### config.mk
export PLATFORM = asap7
export DESIGN_NAME = pe_mac_sat
export DESIGN_NICKNAME = d
export VERILOG_FILES = /design/src/rtl/pe_mac_sat.sv
export SDC_FILE = /design/constraint.sdc
export NUM_CORES = 2
export LEC_CHECK = 0
export BUFFER_PORTS_ARGS = -buffer_cell BUFx2_ASAP7_75t_R
export CAP_MARGIN = 20
export CORE_ASPECT_RATIO = 0.8
export CORE_MARGIN = 2.5
export CORE_UTILIZATION = 65
export CORNER = BC
export DETAILED_ROUTE_END_ITERATION = 7
export PLACE_DENSITY = 0.86
export SETUP_SLACK_MARGIN = 5.0
export SLEW_MARGIN = 5
export SYNTH_ARGS = -nofsm -noshare
export SYNTH_HDL_FRONTEND = slang
export SYNTH_SLANG_ARGS = --single-unit
### constraint.sdc
# times in ps, capacitances in fF
create_clock -name clk_i -period 3070 [get_ports clk_i]
set_input_delay 307 -clock clk_i [delete_from_list [all_inputs] [get_ports clk_i]]
set_output_delay 307 -clock clk_i [all_outputs]
set_load 5 [all_outputs]
### src/rtl/pe_mac_sat.sv
// pe_mac_sat: systolic-array processing element.
// Operands move through the element with a one-cycle register stage (up->down, left->right).
// An operation starts on start_i. It then accumulates N signed products up_i*left_i into a
// wide accumulator. Each add either wraps or saturates. Overflow is reported on a sticky flag.
// The finished sum is presented on res_o with a one-cycle res_valid_o strobe.
module pe_mac_sat #(
    parameter  int DATA_WIDTH = 32,
    parameter  int ACC_WIDTH  = 64,
    parameter  int MAX_DIM    = 8,
    localparam int CNT_W      = $clog2(MAX_DIM + 1)
) (
    input  logic                  clk_i,
    input  logic                  rst_i,
    input  logic                  start_i,
    input  logic [CNT_W-1:0]      len_i,
    input  logic                  mode_i,
    input  logic                  sat_i,
    input  logic [ACC_WIDTH-1:0]  c_i,
    input  logic                  valid_i,
    input  logic [DATA_WIDTH-1:0] up_i,
    input  logic [DATA_WIDTH-1:0] left_i,
    output logic [DATA_WIDTH-1:0] down_o,
    output logic [DATA_WIDTH-1:0] right_o,
    output logic                  valid_o,
    output logic [ACC_WIDTH-1:0]  res_o,
    output logic                  res_valid_o,
    output logic                  overflow_o,
    output logic                  busy_o
);

    localparam int PROD_W = 2 * DATA_WIDTH;

    // Clamp limits of the signed accumulator.
    localparam logic [ACC_WIDTH-1:0] ACC_MAX   = {1'b0, {(ACC_WIDTH-1){1'b1}}};
    localparam logic [ACC_WIDTH-1:0] ACC_MIN   = {1'b1, {(ACC_WIDTH-1){1'b0}}};
    localparam logic [CNT_W-1:0]     MAX_LEN_C = CNT_W'(MAX_DIM);

    typedef enum logic [1:0] {
        ST_IDLE = 2'd0,
        ST_ACC  = 2'd1,
        ST_DONE = 2'd2
    } state_t;

    // Signed add with overflow detect. Returns {overflow, result}.
    // The two operands having equal signs and the sum having a different sign means overflow.
    // With saturation enabled, the result is pinned in the direction the operands pointed.
    function automatic logic [ACC_WIDTH:0] add_sat(
        input logic [ACC_WIDTH-1:0] a,
        input logic [ACC_WIDTH-1:0] b,
        input logic                 sat
    );
        logic [ACC_WIDTH-1:0] sum;
        logic                 ovf;
        sum = a + b;
        ovf = (a[ACC_WIDTH-1] == b[ACC_WIDTH-1]) && (sum[ACC_WIDTH-1] != a[ACC_WIDTH-1]);
        if (ovf && sat) begin
            if (a[ACC_WIDTH-1]) begin
                sum = ACC_MIN;
            end else begin
                sum = ACC_MAX;
            end
        end else begin
            sum = sum;
        end
        return {ovf, sum};
    endfunction

    // A zero length or an out-of-range length means a full MAX_DIM-long operation.
    function automatic logic [CNT_W-1:0] eff_len(input logic [CNT_W-1:0] len);
        logic [CNT_W-1:0] r;
        if ((len == {CNT_W{1'b0}}) || (len > MAX_LEN_C)) begin
            r = MAX_LEN_C;
        end else begin
            r = len;
        end
        return r;
    endfunction

    state_t                       state_r;
    logic [ACC_WIDTH-1:0]         acc_r;
    logic [CNT_W-1:0]             count_r;
    logic [CNT_W-1:0]             len_r;
    logic                         sat_r;

    logic signed [PROD_W-1:0]     up_ext_s;
    logic signed [PROD_W-1:0]     left_ext_s;
    logic signed [PROD_W-1:0]     prod_s;
    logic signed [ACC_WIDTH-1:0]  prod_ext_s;
    logic [ACC_WIDTH-1:0]         acc_next_s;
    logic                         ovf_s;
    logic [CNT_W-1:0]             count_next_s;
    logic                         last_s;
    logic                         launch_s;

    // Product and accumulate datapath. The product is formed at full 2*DATA_WIDTH precision and
    // then sign-extended before the add.
    always_comb begin
        up_ext_s      = PROD_W'($signed(up_i));
        left_ext_s    = PROD_W'($signed(left_i));
        prod_s        = up_ext_s * left_ext_s;
        prod_ext_s    = ACC_WIDTH'(prod_s);
        {ovf_s, acc_next_s} = add_sat(acc_r, prod_ext_s, sat_r);
        count_next_s  = count_r + CNT_W'(1);
        last_s        = (count_next_s == len_r);
        launch_s      = start_i && ((state_r == ST_IDLE) || (state_r == ST_DONE));
    end

    // Operand pass-through to the neighbouring elements. It runs every cycle, whatever the FSM state.
    always_ff @(posedge clk_i) begin
        if (rst_i) begin
            down_o  <= {DATA_WIDTH{1'b0}};
            right_o <= {DATA_WIDTH{1'b0}};
            valid_o <= 1'b0;
        end else begin
            down_o  <= up_i;
            right_o <= left_i;
            valid_o <= valid_i;
        end
    end

    // Operation control: launch, accumulate on valid operands, publish the result, and return to idle.
    always_ff @(posedge clk_i) begin
        if (rst_i) begin
            state_r     <= ST_IDLE;
            acc_r       <= {ACC_WIDTH{1'b0}};
            count_r     <= {CNT_W{1'b0}};
            len_r       <= {CNT_W{1'b0}};
            sat_r       <= 1'b0;
            res_o       <= {ACC_WIDTH{1'b0}};
            res_valid_o <= 1'b0;
            overflow_o  <= 1'b0;
            busy_o      <= 1'b0;
        end else if (launch_s) begin
            // The mode only selects the starting bias, so it is not kept past this edge.
            state_r     <= ST_ACC;
            acc_r       <= mode_i ? c_i : {ACC_WIDTH{1'b0}};
            count_r     <= {CNT_W{1'b0}};
            len_r       <= eff_len(len_i);
            sat_r       <= sat_i;
            res_valid_o <= 1'b0;
            overflow_o  <= 1'b0;
            busy_o      <= 1'b1;
        end else begin
            res_valid_o <= 1'b0;
            case (state_r)
                ST_IDLE: begin
                    state_r <= ST_IDLE;
                    busy_o  <= 1'b0;
                end
                ST_ACC: begin
                    // A cycle without valid_i is a stall. Nothing moves and there is no timeout.
                    if (valid_i) begin
                        acc_r      <= acc_next_s;
                        count_r    <= count_next_s;
                        overflow_o <= overflow_o | ovf_s;
                        if (last_s) begin
                            state_r     <= ST_DONE;
                            res_o       <= acc_next_s;
                            res_valid_o <= 1'b1;
                            busy_o      <= 1'b0;
                        end else begin
                            state_r <= ST_ACC;
                            busy_o  <= 1'b1;
                        end
                    end else begin
                        state_r <= ST_ACC;
                        busy_o  <= 1'b1;
                    end
                end
                ST_DONE: begin
                    state_r <= ST_IDLE;
                    busy_o  <= 1'b0;
                end
                default: begin
                    state_r <= ST_IDLE;
                    busy_o  <= 1'b0;
                end
            endcase
        end
    end

endmodule

## Word-level counts from Yosys, hierarchy flattened

Cells that the tools add are included.

- Reductions and logical operators: 14
- $lt $le $gt $ge: 1
- $add $sub $neg: 2
- Multipliers: 1
- Equal/unequal tests: 5
- Bitwise logic cells: 4
- Mux-type cells: 16

Operator list:

| cell | count |
|---|---|
| $mux W64 | 6 |
| $add A64 B64 Y64 | 1 |
| $mul A32 B32 Y64 | 1 |
| $mux W1 | 8 |
| $add A4 B1 Y4 const B | 1 |
| $eq A4 B4 Y1 | 1 |
| $gt A4 B4 Y1 const B | 1 |
| $logic_not A4 Y1 | 1 |
| $mux W4 | 1 |
| $reduce_and A2 Y1 | 2 |
| $reduce_and A4 Y1 | 1 |
| $reduce_bool A2 Y1 | 2 |
| $reduce_or A4 Y1 | 1 |
| $logic_and A1 B1 Y1 | 3 |
| $not A1 Y1 | 3 |
| $eq A2 B1 Y1 const B | 1 |
| $eq A2 B2 Y1 const B | 1 |
| $logic_not A2 Y1 | 1 |
| $logic_or A1 B1 Y1 | 2 |
| $mux W2 | 1 |
| $reduce_or A2 Y1 | 1 |
| $eq A1 B1 Y1 | 1 |
| $ne A1 B1 Y1 | 1 |
| $or A1 B1 Y1 | 1 |

- Output and inout port bits: 132
- Input bits: 138
- Flip-flop bits (word level): 207
- Word-level logic and storage cells: 56

## Longest topological paths before layout

- Word-level depth: 9
- Depth in mapped cells: 44
- Gate-level depth less buffers: 39

## Least setup slack after synthesis

No wires, ideal clock.

- Path kind: input to register
- From: in up_i[31]
- To: reg acc_r[4]
- Required time: 3,059.9 ps
- Setup slack: 1,740.8 ps
- Setup time: 10.1 ps
- Arrival: 1,319.1 ps
- Buffers on the path: 7
- Stages on the path: 39
- Cell sequence: BUFx2 -> BUFx2 -> BUFx2 -> BUFx2 -> BUFx2 -> NAND2x1 -> FAx1 -> BUFx2 -> NOR2x1 -> AO21x1 -> XNOR2x2 -> FAx1 -> INVx1 -> FAx1 -> INVx1 -> FAx1 -> INVx1 -> FAx1 -> [... 3 more ...] -> OR3x1 -> AND2x2 -> MAJx2 -> AND3x1 -> INVx1 -> AOI21x1 -> OR5x1 -> XNOR2x1 -> AO21x1 -> OR4x1 -> OR2x2 -> OA211x2 -> AO21x1 -> AO21x2 -> BUFx6f -> AO21x1 -> AO221x1 -> OA211x2

- Cells in the longest elaborated chain, start to end: 9

RTL lines:

| item | line | source |
|---|---|---|
| from (decl) | 20 | `input logic [DATA_WIDTH-1:0] up_i,` |
| $mul A32 B32 Y64 (*) | 100 | `prod_s = up_ext_s * left_ext_s;` |
| $add A64 B64 Y64 | 54 | `sum = a + b;` |
| $ne A1 B1 Y1 | 55 | `ovf = (a[ACC_WIDTH-1] == b[ACC_WIDTH-1]) && (sum[ACC_WIDTH-1] != a[ACC_WIDTH-1]);` |
| $logic_and A1 B1 Y1 (*) | 55 |  |
| $logic_and A1 B1 Y1 (*) | 56 | `if (ovf && sat) begin` |
| $mux W64 (*) | 56 |  |
| $mux W64 (*) | 152 | `if (valid_i) begin` |
| $mux W64 (*) | 145 | `case (state_r)` |
| $mux W64 (*) | 133 | `end else if (launch_s) begin` |
| to (signal assigned) | 125 | `acc_r <= {ACC_WIDTH{1'b0}};` |
| to (signal assigned) | 136 | `acc_r <= mode_i ? c_i : {ACC_WIDTH{1'b0}};` |
| to (signal assigned) | 153 | `acc_r <= acc_next_s;` |
| to (decl) | 80 | `logic [ACC_WIDTH-1:0] acc_r;` |

Every way passes the cells marked *; elsewhere a longest branch is shown, timed or not. The select of a mux whose other input is x is not followed.
A chain may end at the register's enable or synchronous reset.

## Final worst setup path

- From: in left_i[5]
- To: reg acc_r[20]

- Cells in the longest elaborated chain, start to end: 9

RTL lines:

| item | line | source |
|---|---|---|
| from (decl) | 21 | `input logic [DATA_WIDTH-1:0] left_i,` |
| $mul A32 B32 Y64 (*) | 100 |  |
| $add A64 B64 Y64 | 54 |  |
| $ne A1 B1 Y1 | 55 |  |
| $logic_and A1 B1 Y1 | 55 |  |
| $logic_and A1 B1 Y1 | 56 |  |
| $mux W64 (*) | 56 |  |
| $mux W64 (*) | 152 |  |
| $mux W64 (*) | 145 |  |
| $mux W64 (*) | 133 |  |

Marks and branches as above.

==> out/qor.csv <==
metric;value;unit
Via density;7.445;
maxcap violations;0;
CTS tree;done;
Hold EP;res_o[3]$_SDFFE_PP0P_;
clk buf depth;3;
Synthesized Nets;8118;
die area;1500;um^2
CP Launch Point;left_i[5];
Final Routed Wirelength;17620;um
Die Y-Extent;35.14;um
First DRT Iteration DRCs;1581;
routed vias;53650;
top_reg_cell synth;DFFHQNx1;
DRT Pass-1 Iters;4;
area leader, netlist;FAx1;
worst path required time;3125;ps
WP data arrival;1543;ps
CP max-delay cell;FAx1;
Inserted Diodes;0;
most frequent cell after synthesis;INVx1;
ANT nets after route;0;
layout cell share with drive strength beyond 1;36.48;%
WHS;43.91;ps
hold_buf cts;0;
fin crit period;1489;ps
Global Route Usage Sum;14.13;%
clock skew;8.657;ps
fin worst setup slack;1582;ps
area grow syn2layout;1.634;%
port bufs;269;
final setup violation count;0;
Critical R2R Launch;acc_r[0]$_SDFFE_PP0P_;
Fin. Hold Viols;0;
grt total ovfl;0;
Worst setup SP type;input pin;
number of placed I/O pins;270;
GP Congestion;0.6384;
Site Rows;110;
total setup buffers inserted after CTS;0;
Reg2Reg Depth;21;
Max Fclk;0.6718;GHz
CTS resizes;0;
yosys warns;1;
period utilization;48.49;%
largest net degree at the start of global routing;70;
Slew Viols, Final;0;
WL per Instance;2.445;um
Post-synth ARST share;0;%
min-delay src;res_o[3]$_SDFFE_PP0P_;
clock sink total;205;
synth top area cells;FAx1 (29%), AND2x2 (13%), INVx1 (12%);
RR Endpoint;acc_r[20]$_SDFFE_PP0P_;
Remaining DRCs;0;
post-route setup TNS;0;ps
Syn Inst Count;6946;
CP max stage delay;164;ps
status;finished, final reports clean;
dpl ws;1542;ps
Core Area;1116;um^2
Distinct cells, synth;47;
M4 WL post-DR;3497;um
setup slack, reg-to-reg;2427;ps
Die Span X;42.68;um
Slew HR;23.42;%
post-synthesis register bit count;205;
first-pass GRT wire length;27450;um
Post-synth top cells;INVx1 (2,100), AND2x2 (1,124), FAx1 (1,034);
Util after Layout;67.21;%
worst-path maximum fanout;38;
most frequent CP cell;FAx1;
Worst Setup End Kind;flop;
wire length on M3;8415;um
final HPWL from detailed placement;14400;um
register area share after synthesis;8.099;%
M2 wire length;5023;um
kind of critical path;in -> reg;
syn_area_per_cell;0.1063;um^2
H-tree levels;1;
clock root buffer;BUFx8;
Starting Density;66.13;%
clk slew on worst S/H paths;16;ps
worst-skew pair later-pin latency;72;ps
vias in the first global route;51680;
WHS Path Cells;1;
CTS Buf Count;14;
RSZ-0062 raised after global routing;no;
cell area after synthesis;738.1;um^2
post-synth top area share;28.59;%
FILL cells;5359;
transition time at the pin with the least slew margin;245.0;ps
Worst Hold Class;reg -> reg;
Post-layout nets;8094;
sequential cells by signal (all words and copies together), names as in the netlist, 4 cells and up:
name and cells:
acc_r 64, down_o 32, count_r 4, right_o 32, res_o 64, len_r 4
per-layer routing:
layer / part of all wire, % / track usage, %
M2: 29 / 32.00
M3: 48 / 28.22
M4: 20 / 5.769
M5: 3.7 / 2.941
M6: 0.18 / 0.1180
M7: 0.028 / 0.03704
through the flow:
stage / std cells / instance area (um^2)
2_1_floorplan: 6946 / 738.1
3_3_place_gp: 7177 / 742.8
3_5_place_dp: 7180 / 743.6
4_1_cts: 7204 / 749.5
5_1_grt: 7206 / 750.2
6_report: 7206 / 750.2
kinds of logic after synthesis:
family	Yosys count	share of synthesized area (%)
simple gates	1981	23.75
xor+xnor	433	9.414
compound gates	719	11.82
flops	205	8.099
buf+inv	2429	15.74
fa+ha+maj	1179	31.17
how the worst max path moves through the flow:
stage	cells past startpoint	end	slack, ps
floorplan	39	acc_r[4]$_SDFFE_PP0P_	1741
global placement	35	acc_r[13]$_SDFFE_PP0P_	1552
detailed placement	35	acc_r[17]$_SDFFE_PP0P_	1542
CTS	35	acc_r[24]$_SDFFE_PP0P_	1610
global route	35	acc_r[20]$_SDFFE_PP0P_	1556
finish	35	acc_r[20]$_SDFFE_PP0P_	1582
worst max-delay path, delay by kind of cell:
kind,cells,cell delay (ps)
AOI/OAI and AO/OA,7,164
and+or+nand+nor,12,339
buffers and inverters,5,103
adders and majority gates,6,377
xor gates and xnor gates,5,199
placed cells by master (no fill, tap or decap), types with 3 or more instances in the layout:
cell type	count
BUFx16f	15
AOI21x1	47
AO211x2	12
AND3x1	137
MAJx2	145
BUFx2	269
AOI221x1	9
OA22x2	4
AO21x1	147
OR2x2	158
OA211x2	146
NOR3x1	6
DFFHQNx1	205
BUFx8	3
FAx1	1034
INVx1	2099
AO31x2	9
XOR2x2	146
NAND2x1	275
AOI211x1	37
XNOR2x2	284
AOI22x1	4
INVx5	3
OR4x1	20
AO32x1	7
NOR2x1	138
AO221x1	25
OA31x2	22
NAND3x1	10
XNOR2x1	3
OAI22x1	37
AO22x1	5
OR3x1	81
OAI21x1	49
OA21x2	153
BUFx3	15
AND4x1	24
AND2x2	1124
area by class of cell:
| type | instances | area, um^2 | share of cell area (%) |
|---|---|---|---|
| Inverter | 2100 | 91.88 | 12.25 |
| Sequential cell | 205 | 59.78 | 7.968 |
| Clock inverter | 7 | 1.312 | 0.1749 |
| Clock buffer | 17 | 4.607 | 0.6142 |
| Multi-Input combinational cell | 4312 | 562.2 | 74.94 |
| Tap cell | 276 | 8.048 | 1.073 |
| Timing Repair Buffer | 289 | 22.35 | 2.979 |
Power is left out: the tool's default activity adds up to more than one toggle a clock period on the data nets, which glitch-free logic cannot reach.
